`config.mk`:
```
export PLATFORM = ihp-sg13g2
export DESIGN_NAME = multicycle_controller_flat
export DESIGN_NICKNAME = d
export VERILOG_FILES = /design/src/rtl/multicycle_controller_if.sv /design/src/rtl/multicycle_controller.sv /design/src/flat_wrapper.sv
export SDC_FILE = /design/constraint.sdc
export NUM_CORES = 1
export LEC_CHECK = 0
export BUFFER_PORTS_ARGS = -buffer_cell sg13g2_buf_2
export CELL_PAD_IN_SITES_DETAIL_PLACEMENT = 0
export CELL_PAD_IN_SITES_GLOBAL_PLACEMENT = 1
export CORE_ASPECT_RATIO = 0.9
export CORE_MARGIN = 25
export CORE_UTILIZATION = 40
export DETAILED_ROUTE_END_ITERATION = 10
export GPL_TIMING_DRIVEN = 0
export PLACE_DENSITY = 0.82
export SLEW_MARGIN = 25
export SYNTH_ARGS = -nofsm -noshare
export SYNTH_HDL_FRONTEND = slang
export SYNTH_SLANG_ARGS = --single-unit
```
`constraint.sdc`:
```
create_clock -name clk -period 1.5 [get_ports clk]
set_input_delay 0.15 -clock clk [delete_from_list [all_inputs] [get_ports clk]]
set_output_delay 0.15 -clock clk [all_outputs]
set_load 0.02 [all_outputs]
```
`src/rtl/multicycle_controller_if.sv`:
```
// rtl/multicycle_controller_if.sv - unified memory handshake between controller and memory
interface multicycle_controller_if;
    logic mem_req;
    logic mem_we;
    logic addr_sel;
    logic mem_ready;

    modport master (
        output mem_req,
        output mem_we,
        output addr_sel,
        input  mem_ready
    );

    modport slave (
        input  mem_req,
        input  mem_we,
        input  addr_sel,
        output mem_ready
    );
endinterface

```
`src/rtl/multicycle_controller.sv`:
```
// rtl/multicycle_controller.sv - Moore FSM sequencing a multicycle RISC-V style datapath
module multicycle_controller #(
    parameter int unsigned MEM_WAIT_MAX = 15
) (
    input  logic                      clk,
    input  logic                      reset,
    input  logic [6:0]                opcode,
    input  logic [2:0]                funct3,
    input  logic                      zero,
    multicycle_controller_if.master   mem,
    output logic                      ir_write,
    output logic                      pc_write,
    output logic [1:0]                alu_src_a,
    output logic [1:0]                alu_src_b,
    output logic [1:0]                alu_op,
    output logic                      reg_write,
    output logic [1:0]                result_src,
    output logic                      fault,
    output logic [3:0]                state
);

    typedef enum logic [3:0] {
        S_FETCH    = 4'd0,
        S_DECODE   = 4'd1,
        S_MEM_ADDR = 4'd2,
        S_MEM_RD   = 4'd3,
        S_MEM_WB   = 4'd4,
        S_MEM_WR   = 4'd5,
        S_EXEC_R   = 4'd6,
        S_EXEC_I   = 4'd7,
        S_ALU_WB   = 4'd8,
        S_BRANCH   = 4'd9,
        S_JAL      = 4'd10,
        S_FAULT    = 4'd15
    } state_t;

    localparam logic [6:0] OP_LOAD   = 7'b0000011;
    localparam logic [6:0] OP_STORE  = 7'b0100011;
    localparam logic [6:0] OP_RTYPE  = 7'b0110011;
    localparam logic [6:0] OP_ITYPE  = 7'b0010011;
    localparam logic [6:0] OP_BRANCH = 7'b1100011;
    localparam logic [6:0] OP_JAL    = 7'b1101111;
    localparam logic [7:0] WAIT_MAX  = 8'(MEM_WAIT_MAX);

    state_t     cur_state;
    state_t     nxt_state;
    logic [7:0] wait_cnt;
    logic       wait_state;
    logic       wait_expired;
    logic       branch_taken;

    assign wait_state   = (cur_state == S_FETCH) || (cur_state == S_MEM_RD) || (cur_state == S_MEM_WR);
    assign wait_expired = wait_state && !mem.mem_ready && (wait_cnt == WAIT_MAX);
    assign branch_taken = ((funct3 == 3'b000) && zero) || ((funct3 == 3'b001) && !zero);
    assign state        = cur_state;

    // The wait counter only ever counts while parked in one memory state,
    // so any state change resets it for the next access.
    always_ff @(posedge clk or posedge reset) begin
        if (reset) begin
            cur_state <= S_FETCH;
            wait_cnt  <= 8'd0;
        end else begin
            cur_state <= nxt_state;
            if (nxt_state != cur_state) begin
                wait_cnt <= 8'd0;
            end else if (wait_state && !mem.mem_ready) begin
                wait_cnt <= wait_cnt + 8'd1;
            end
        end
    end

    always_comb begin
        nxt_state = cur_state;
        case (cur_state)
            S_FETCH: begin
                if (mem.mem_ready)      nxt_state = S_DECODE;
                else if (wait_expired)  nxt_state = S_FAULT;
            end
            S_DECODE: begin
                case (opcode)
                    OP_LOAD, OP_STORE: nxt_state = S_MEM_ADDR;
                    OP_RTYPE:          nxt_state = S_EXEC_R;
                    OP_ITYPE:          nxt_state = S_EXEC_I;
                    OP_BRANCH:         nxt_state = S_BRANCH;
                    OP_JAL:            nxt_state = S_JAL;
                    default:           nxt_state = S_FAULT;
                endcase
            end
            S_MEM_ADDR: begin
                if (opcode == OP_LOAD)       nxt_state = S_MEM_RD;
                else if (opcode == OP_STORE) nxt_state = S_MEM_WR;
                else                         nxt_state = S_FAULT;
            end
            S_MEM_RD: begin
                if (mem.mem_ready)      nxt_state = S_MEM_WB;
                else if (wait_expired)  nxt_state = S_FAULT;
            end
            S_MEM_WR: begin
                if (mem.mem_ready)      nxt_state = S_FETCH;
                else if (wait_expired)  nxt_state = S_FAULT;
            end
            S_MEM_WB, S_ALU_WB, S_BRANCH, S_JAL: nxt_state = S_FETCH;
            S_EXEC_R, S_EXEC_I:                 nxt_state = S_ALU_WB;
            S_FAULT:                            nxt_state = S_FAULT;
            default:                            nxt_state = S_FAULT;
        endcase
    end

    always_comb begin
        mem.mem_req  = 1'b0;
        mem.mem_we   = 1'b0;
        mem.addr_sel = 1'b0;
        ir_write     = 1'b0;
        pc_write     = 1'b0;
        alu_src_a    = 2'b00;
        alu_src_b    = 2'b00;
        alu_op       = 2'b00;
        reg_write    = 1'b0;
        result_src   = 2'b00;
        fault        = 1'b0;
        case (cur_state)
            S_FETCH: begin
                mem.mem_req = 1'b1;
                // Gated so a ready seen while reset is held cannot load IR/PC.
                ir_write    = mem.mem_ready && !reset;
                pc_write    = mem.mem_ready && !reset;
                alu_src_b   = 2'b01;
            end
            S_DECODE: begin
                alu_src_a = 2'b10;
                alu_src_b = 2'b10;
            end
            S_MEM_ADDR: begin
                alu_src_a = 2'b01;
                alu_src_b = 2'b10;
            end
            S_MEM_RD: begin
                mem.mem_req  = 1'b1;
                mem.addr_sel = 1'b1;
            end
            S_MEM_WB: begin
                reg_write  = 1'b1;
                result_src = 2'b01;
            end
            S_MEM_WR: begin
                mem.mem_req  = 1'b1;
                mem.mem_we   = 1'b1;
                mem.addr_sel = 1'b1;
            end
            S_EXEC_R: begin
                alu_src_a = 2'b01;
                alu_op    = 2'b10;
            end
            S_EXEC_I: begin
                alu_src_a = 2'b01;
                alu_src_b = 2'b10;
                alu_op    = 2'b10;
            end
            S_ALU_WB: begin
                reg_write = 1'b1;
            end
            S_BRANCH: begin
                alu_src_a = 2'b01;
                alu_op    = 2'b01;
                pc_write  = branch_taken;
            end
            S_JAL: begin
                pc_write   = 1'b1;
                reg_write  = 1'b1;
                result_src = 2'b10;
            end
            S_FAULT: begin
                fault = 1'b1;
            end
            default: begin
                fault = 1'b1;
            end
        endcase
    end

endmodule

```
`src/flat_wrapper.sv`:
```
// flat-port wrapper written by rule: the top's interface ports become plain ports
module multicycle_controller_flat 
#(
    parameter int unsigned MEM_WAIT_MAX = 15
)
  (clk, reset, opcode, funct3, zero, ir_write, pc_write, alu_src_a, alu_src_b, alu_op, reg_write, result_src, fault, state, mem_mem_req, mem_mem_we, mem_addr_sel, mem_mem_ready);
  multicycle_controller_if mem_i ();
  input  logic clk;
  input  logic reset;
  input  logic [6:0] opcode;
  input  logic [2:0] funct3;
  input  logic zero;
  output logic ir_write;
  output logic pc_write;
  output logic [1:0] alu_src_a;
  output logic [1:0] alu_src_b;
  output logic [1:0] alu_op;
  output logic reg_write;
  output logic [1:0] result_src;
  output logic fault;
  output logic [3:0] state;
  output wire logic [$bits(mem_i.mem_req)-1:0] mem_mem_req;
  output wire logic [$bits(mem_i.mem_we)-1:0] mem_mem_we;
  output wire logic [$bits(mem_i.addr_sel)-1:0] mem_addr_sel;
  input wire logic [$bits(mem_i.mem_ready)-1:0] mem_mem_ready;
  assign mem_mem_req = mem_i.mem_req;
  assign mem_mem_we = mem_i.mem_we;
  assign mem_addr_sel = mem_i.addr_sel;
  assign mem_i.mem_ready = mem_mem_ready;
  multicycle_controller #(.MEM_WAIT_MAX(MEM_WAIT_MAX)) u_core (.clk(clk), .reset(reset), .opcode(opcode), .funct3(funct3), .zero(zero), .mem(mem_i), .ir_write(ir_write), .pc_write(pc_write), .alu_src_a(alu_src_a), .alu_src_b(alu_src_b), .alu_op(alu_op), .reg_write(reg_write), .result_src(result_src), .fault(fault), .state(state));
endmodule
```
==> out/results.txt, run 1 <==
clock power share: 0.059
DR WL Metal4: 130 um
max-fanout violation count: 0
WP depth: 8
routed wire length: 5.33 mm
most numerous cell in the Yosys netlist: nor2_1
Psw: 1.04 mW
CP Launch Point: u_core.state[0]
worst min path class: primary input to register
synth unique cells: 31
GPL Wtd Cong: 0.552
Tot Pwr: 2.33 mW
Avg Synthesized Cell Area: 13.5 um^2
Netlist Area Pre-Place: 2140 um^2
Startpoint Class: register
Via density: 6.06
CP endpoint kind: register
fillers: 301
setup violators final: 0
I/O pins: 33
Core ar.: 4900 um^2
Worst IR Drop VDD: 8880 uV
Antenna Violating Nets Remaining: 0
Worst Max-Slew Pin Slew: 0.242 ns
WL Metal2: 2.49 mm
Initial Utilization: 0.436
PortBufs: 32
Setup TNS Final: 0 ns
Vias: 1279
antenna violations before repair: 0
# diodes: 0
Max FO, Critical Path: 8
root buffer cell: buf_4
Bufs on Longest Clock Path: 2
tap cells: 0
Leak: 151 nW
pre-CTS setup slack: -0.150 ns
share of cells above drive strength 1: 0.322
top post-synthesis cells by count: nor2_1, dfrbpq_1, nand2_1
detailed-route wire length per cell: 25.2 um
Metal3 wirelength from detailed routing: 2.71 mm
Final #Nets: 227
die area: 15200 um^2
crit path cell chain: buf_1 -> xor2_1 -> o21ai_1 -> and3_2 -> a221oi_1 -> a22oi_1 -> buf_8 -> nor4_2
combinational share of power: 0.699
Post-DP HPWL: 4.44 mm
Num CTS Buffers: 3
max frequency: 712 MHz
Die Ht: 119 um
mux contribution to synthesized area: 0.00933
sequential power share: 0.243
Critical Setup Path Class: register to register
drt drc: 0
Reg clk slew, reported paths: 0.04 ns
GR Util All Layers: 0.0478
Simple-Gate Fraction of Synth Area: 0.461
final hold slack: 0.306 ns
Top Metal Used: Metal4
crit path time final: 1.41 ns
post-synthesis cell count: 158
GRT overflow: 0
Yosys warning total: 1
register bit total from synthesis: 12
Synth area leader: dfrbpq_1
max-slew violations: 0
Critical R2R Launch: u_core.state[0]
slack of the critical path: 0.0947 ns
complex-gate fraction of the synthesized area: 0.103
end of the critical path: u_core.wait_cnt[0]
Final Hold Viols: 0
slowest CP cell: dfrbpq_2
first-pass GRT wire length: 8.31 mm
Pint: 1.29 mW
Initial DRT Pass Iterations: 4
DRT iter0 DRCs: 115
status: finished, final reports clean
Area Overhead vs Synth: 25.3%
leading cell types by total area after synthesis: dfrbpq_1, nor4_2, nor2_1, nand2b_1, nand2_1
largest net degree at the start of global routing: 9
crit share post-route: 0.937
Die W: 127 um
CP peak stage delay: 0.21 ns
FF-to-FF path depth: 8
internal reg-to-reg setup slack: 0.09 ns
CTS Sinks: 12
worst endpoint data arrival time: 1.43 ns
ys flop type: dfrbpq_1
Yosys top cell area share: 0.275
CTS Hold Bufs: 0
worst skew pair latency: 0.17 ns
Final Skew: 0.00249 ns
largest family of logic cells by synthesized area: simple AND/OR/NAND/NOR gates
Net Count, Synth: 172
register area share after synthesis: 0.275
Top Family by Delay on Critical Path: compound AO/OA/AOI/OAI gates
worst flop-to-flop path endpoint: u_core.wait_cnt[0]
xor/xnor cell area share of the yosys netlist: 0.0814
CP required: 1.53 ns
Max-Cap Viols: 0
pwr dens: 869 nW/um^2
H-Tree Depth: 1
Buf/Inv on CP: 2
vias in the first global route: 1343
Slew headroom: 0.903
# rows: 17
net switching fraction of the power: 0.445
CTS tree: done
layout make-up:
| type | instances | area, um^2 | share of cell area |
|---|---|---|---|
| clock buffers | 3 | 43.5 | 0.0162 |
| multi-input cells | 130 | 1420 | 0.529 |
| flip-flops and latches | 12 | 593 | 0.221 |
| repair buffers | 50 | 459 | 0.171 |
| inverters | 7 | 39.9 | 0.0149 |
| plain buffers | 9 | 127 | 0.0474 |
kinds of logic (layout without fill, tap and decap cells):
| group | after synthesis | count (layout) |
|---|---|---|
| AND/OR/NAND/NOR | 95 | 95 |
| multiplexers | 1 | 1 |
| buffers and inverters | 16 | 69 |
| AO/OA/AOI/OAI | 22 | 22 |
| XOR/XNOR | 12 | 12 |
| flip-flops | 12 | 12 |
routing by layer:
metal | up-vias | track usage
Metal5 | - | 0
Metal4 | 0 | 0
Metal3 | 29 | 0.0885
Metal2 | 578 | 0.104
Metal1 | 672 | -
worst min-delay path, cell delays in order:
cell and delay (ns):
buf_2 0.06, nor2_1 0.04, and3_2 0.10, nand2_1 0.04, nand2_1 0.05
registers in the layout, indices dropped and copies added (netlist names):
signal           cells
u_core.wait_cnt      8
u_core.state         4
how the worst min path moves through the flow:
stage / from / end / slack [ns] / depth (start not counted)
final: mem_mem_ready / u_core.state[2] / 0.31 / 5
after global placement: u_core.wait_cnt[1] / u_core.wait_cnt[1] / 0.36 / 2
after CTS: opcode[5] / u_core.state[2] / 0.30 / 4
after detailed placement: u_core.wait_cnt[3] / u_core.wait_cnt[3] / 0.36 / 2
after global routing: opcode[5] / u_core.state[2] / 0.32 / 4
after floorplan: u_core.wait_cnt[1] / u_core.wait_cnt[1] / 0.34 / 2
through the flow:
stage | instance area, um^2 | cells | util
6_report | 2680 | 211 | 0.546
5_1_grt | 2680 | 211 | 0.546
4_1_cts | 2570 | 203 | 0.525
3_5_place_dp | 2490 | 198 | 0.507
3_3_place_gp | 2430 | 190 | 0.495
2_1_floorplan | 2140 | 158 | -
power by group through the flow:
stage	Combinational, mW	Clock (mW)	Sequential, mW
floorplan	0.979	0	0.587
global placement	1.39	0	0.565
detailed placement	1.44	0	0.570
CTS	1.49	0.141	0.568
global route	1.78	0.152	0.570
finish	1.63	0.137	0.565
cell usage in the layout, fill, tap and decap left out, types with 6 or more instances in the layout:
master	count
and2_1	8
buf_1	14
buf_2	36
buf_4	9
dfrbpq_1	9
inv_1	6
nand2_1	12
nand2b_1	10
nand4_1	8
nor2_1	15
nor4_2	9
o21ai_1	9
xnor2_1	6
xor2_1	6
timing repair:
action                                  CTS  global route
hold endpoints to repair                  0             0
setup buffers                             2             8
cloned                                    0             0
pin swaps                                 1             8
endpoints found under the setup margin   11            10
resized for setup                         8            10
(Power assumes the default switching activity.)
==> run 2, diff against run 1 <==
Settings changed: CELL_PAD_IN_SITES_DETAIL_PLACEMENT 0 to 1, CELL_PAD_IN_SITES_GLOBAL_PLACEMENT 1 to 2, CORE_UTILIZATION 40 to 33, PLACE_DENSITY 0.82 to 0.84.
==> run 2 against run 1 <==
  * Register-to-register slack is essentially flat
  * Largest cell class unchanged
  * Final area shrank 2.6%
  * Global-route usage shrank 0.19 points
  * Clock skew shrank 0.0014 ns
  * Combinational power shrank 6%
  * Worst hold slack gained 0.021 ns
  * Largest power group unchanged
==> out/results.txt, run 2 (synthesis gave the netlist of run 1 again) <==
status: finished, final reports clean
CTS tree: done
GPL Wtd Cong: 0.536 (-2.8%)
vias in the first global route: 1399 (+4.2%)
root buffer cell: buf_4
post-layout instance area: 2610 um^2 (-2.6%)
CP endpoint kind: register
pre-CTS setup slack: -0.157 ns (-0.00684 ns)
tap cells: 0 (unchanged)
first-pass GRT wire length: 8.95 mm (+7.7%)
Critical Setup Path Class: register to register
commonest non-fill, non-tap cell in the layout: buf_2
CP peak stage delay: 0.28 ns (+0.07 ns)
I/O pins: 33 (unchanged)
Final Skew: 0.00106 ns (-0.00143 ns)
Vias: 1274 (-0.39%)
max-fanout violation count: 0 (unchanged)
crit share post-route: 0.944 (+0.00700)
CTS Hold Bufs: 0 (unchanged)
Die W: 135 um (+6.1%)
Slew headroom: 0.906 (+0.00228)
Area after DPL: 2490 um^2 (unchanged)
RSZ-0062 raised after global routing: no
CTS Sinks: 12 (unchanged)
crit path cell chain: buf_8 -> buf_4 -> buf_4 -> buf_4 -> nor2_1 -> nor2_1 -> nor2_1 -> a21oi_2 -> mux2_2 -> nor4_2
H-Tree Depth: 1 (unchanged)
Startpoint Class: register
worst skew pair latency: 0.17 ns (about the same)
largest net degree at the start of global routing: 9 (unchanged)
min-delay src: opcode[2]
Leak: 201 nW (+34%)
Area Overhead vs Synth: 22.0%
slowest CP cell: mux2_2
PortBufs: 32 (unchanged)
hold depth: 5 (unchanged)
Hold Crit Endpoint: u_core.state[1]
Max FO, Critical Path: 8 (unchanged)
share of cells above drive strength 1: 0.333 (+0.0111)
antenna violations before repair: 0 (unchanged)
GR Util All Layers: 0.0459 (-0.00193)
Critical R2R Launch: u_core.state[2]
Worst Max-Slew Pin Slew: 0.237 ns (-0.00573 ns)
max frequency: 706 MHz (-0.74%)
CP required: 1.54 ns (about the same)
Worst IR Drop VDD: 5460 uV (-38%)
max-slew violations: 0 (unchanged)
Reg clk slew, reported paths: 0.04 ns (about the same)
die area: 17000 um^2 (+12%)
Post-DP HPWL: 4.65 mm (+4.8%)
detailed-route wire length per cell: 27.6 um (+9.4%)
Max-Cap Viols: 0 (unchanged)
Top reg by flops: u_core.wait_cnt
Num CTS Buffers: 3 (unchanged)
slack of the critical path: 0.0842 ns (-0.0105 ns)
worst endpoint data arrival time: 1.45 ns (+0.02 ns)
GRT overflow: 0 (unchanged)
most frequent cells in the layout: buf_2, nor2_1, nand2_1
# rows: 19 (+2)
Antenna Violating Nets Remaining: 0 (unchanged)
drt drc: 0 (unchanged)
Final #Nets: 220 (-3.1%)
Via density: 6.25 (+3.0%)
Initial Utilization: 0.355 (-0.0816)
Largest register FFs: 8 (unchanged)
Core ar.: 6030 um^2 (+23%)
Die Ht: 126 um (+5.9%)
Bufs on Longest Clock Path: 2 (unchanged)
Initial DRT Pass Iterations: 4 (unchanged)
fillers: 468 (+55%)
setup violators final: 0 (unchanged)
Buf/Inv on CP: 4 (+2)
WP depth: 10 (+2)
worst min path class: primary input to register
internal reg-to-reg setup slack: 0.08 ns (about the same)
routed wire length: 5.63 mm (+5.8%)
DRT iter0 DRCs: 60 (-48%)
# diodes: 0 (unchanged)
Top Family by Delay on Critical Path: buffers and inverters
FF-to-FF path depth: 10 (+2)
pwr dens: 861 nW/um^2 (-0.98%)
crit path time final: 1.42 ns (+0.0105 ns)
worst flop-to-flop path endpoint: u_core.wait_cnt[4]
Final Hold Viols: 0 (unchanged)
==> run 2: how the worst max path moves through the flow <==
stage	end	startpoint	slack (ns)
2_1_floorplan	u_core.wait_cnt[0]	u_core.state[2]	0.009
3_3_place_gp	u_core.wait_cnt[7]	u_core.state[0]	0.06
3_5_place_dp	u_core.wait_cnt[4]	u_core.state[2]	-0.16
4_1_cts	u_core.wait_cnt[0]	u_core.state[0]	0.007
5_1_grt	pc_write	u_core.state[2]	0.002
6_report	u_core.wait_cnt[4]	u_core.state[2]	0.08
==> run 2: what timing repair did <==
| item | in CTS | in global routing |
|---|---|---|
| setup buffers | 1 | 2 |
| gates resized for setup | 8 | 7 |
| hold endpoints to repair | 0 | 0 |
| pin swaps | 1 | 3 |
| endpoints found under the setup margin | 12 | 10 |
==> run 2: layer usage <==
metal	GRT usage	vias to the layer above	share of wire	wire length (um)
Metal1	-	656	-	-
Metal2	0.107	607	0.50	2840
Metal3	0.0788	11	0.48	2730
Metal4	0.000543	0	0.012	66
Metal5	0	-	0	0
==> run 2: tightest hold or removal path, delay by kind of cell <==
family          cells  cell delay, ns
simple gates        3            0.14
buf+inv             1            0.08
compound gates      1            0.07
==> run 2: through the flow <==
| stage | cells | hold WS (ns) | util | TNS [ns] | total power, mW |
|---|---|---|---|---|---|
| 3_5_place_dp | 198 | 0.357 | 0.412 | -1.31 | 2.03 |
| 4_1_cts | 202 | 0.306 | 0.426 | 0 | 2.22 |
| 3_3_place_gp | 190 | 0.355 | 0.403 | 0 | 1.99 |
| 6_report | 204 | 0.327 | 0.432 | 0 | 2.25 |
| 5_1_grt | 204 | 0.317 | 0.432 | 0 | 2.42 |
| 2_1_floorplan | 158 | 0.339 | - | 0 | 1.57 |
==> run 2: power breakdown <==
part	total (mW)	internal (mW)	switching, mW
sequential	0.573	0.528	0.0455
combinational	1.53	0.617	0.917
clock	0.138	0.0735	0.0640
total	2.25	1.22	1.03
==> run 2: area by class of cell <==
class                           instances  area (um^2)  share of cell area
Sequential cell                        12          593               0.227
Clock buffer                            3         43.5              0.0167
Inverter                                7         43.5              0.0167
Timing Repair Buffer                   43          388               0.149
Multi-Input combinational cell        130         1420               0.545
Buffer                                  9          118              0.0452
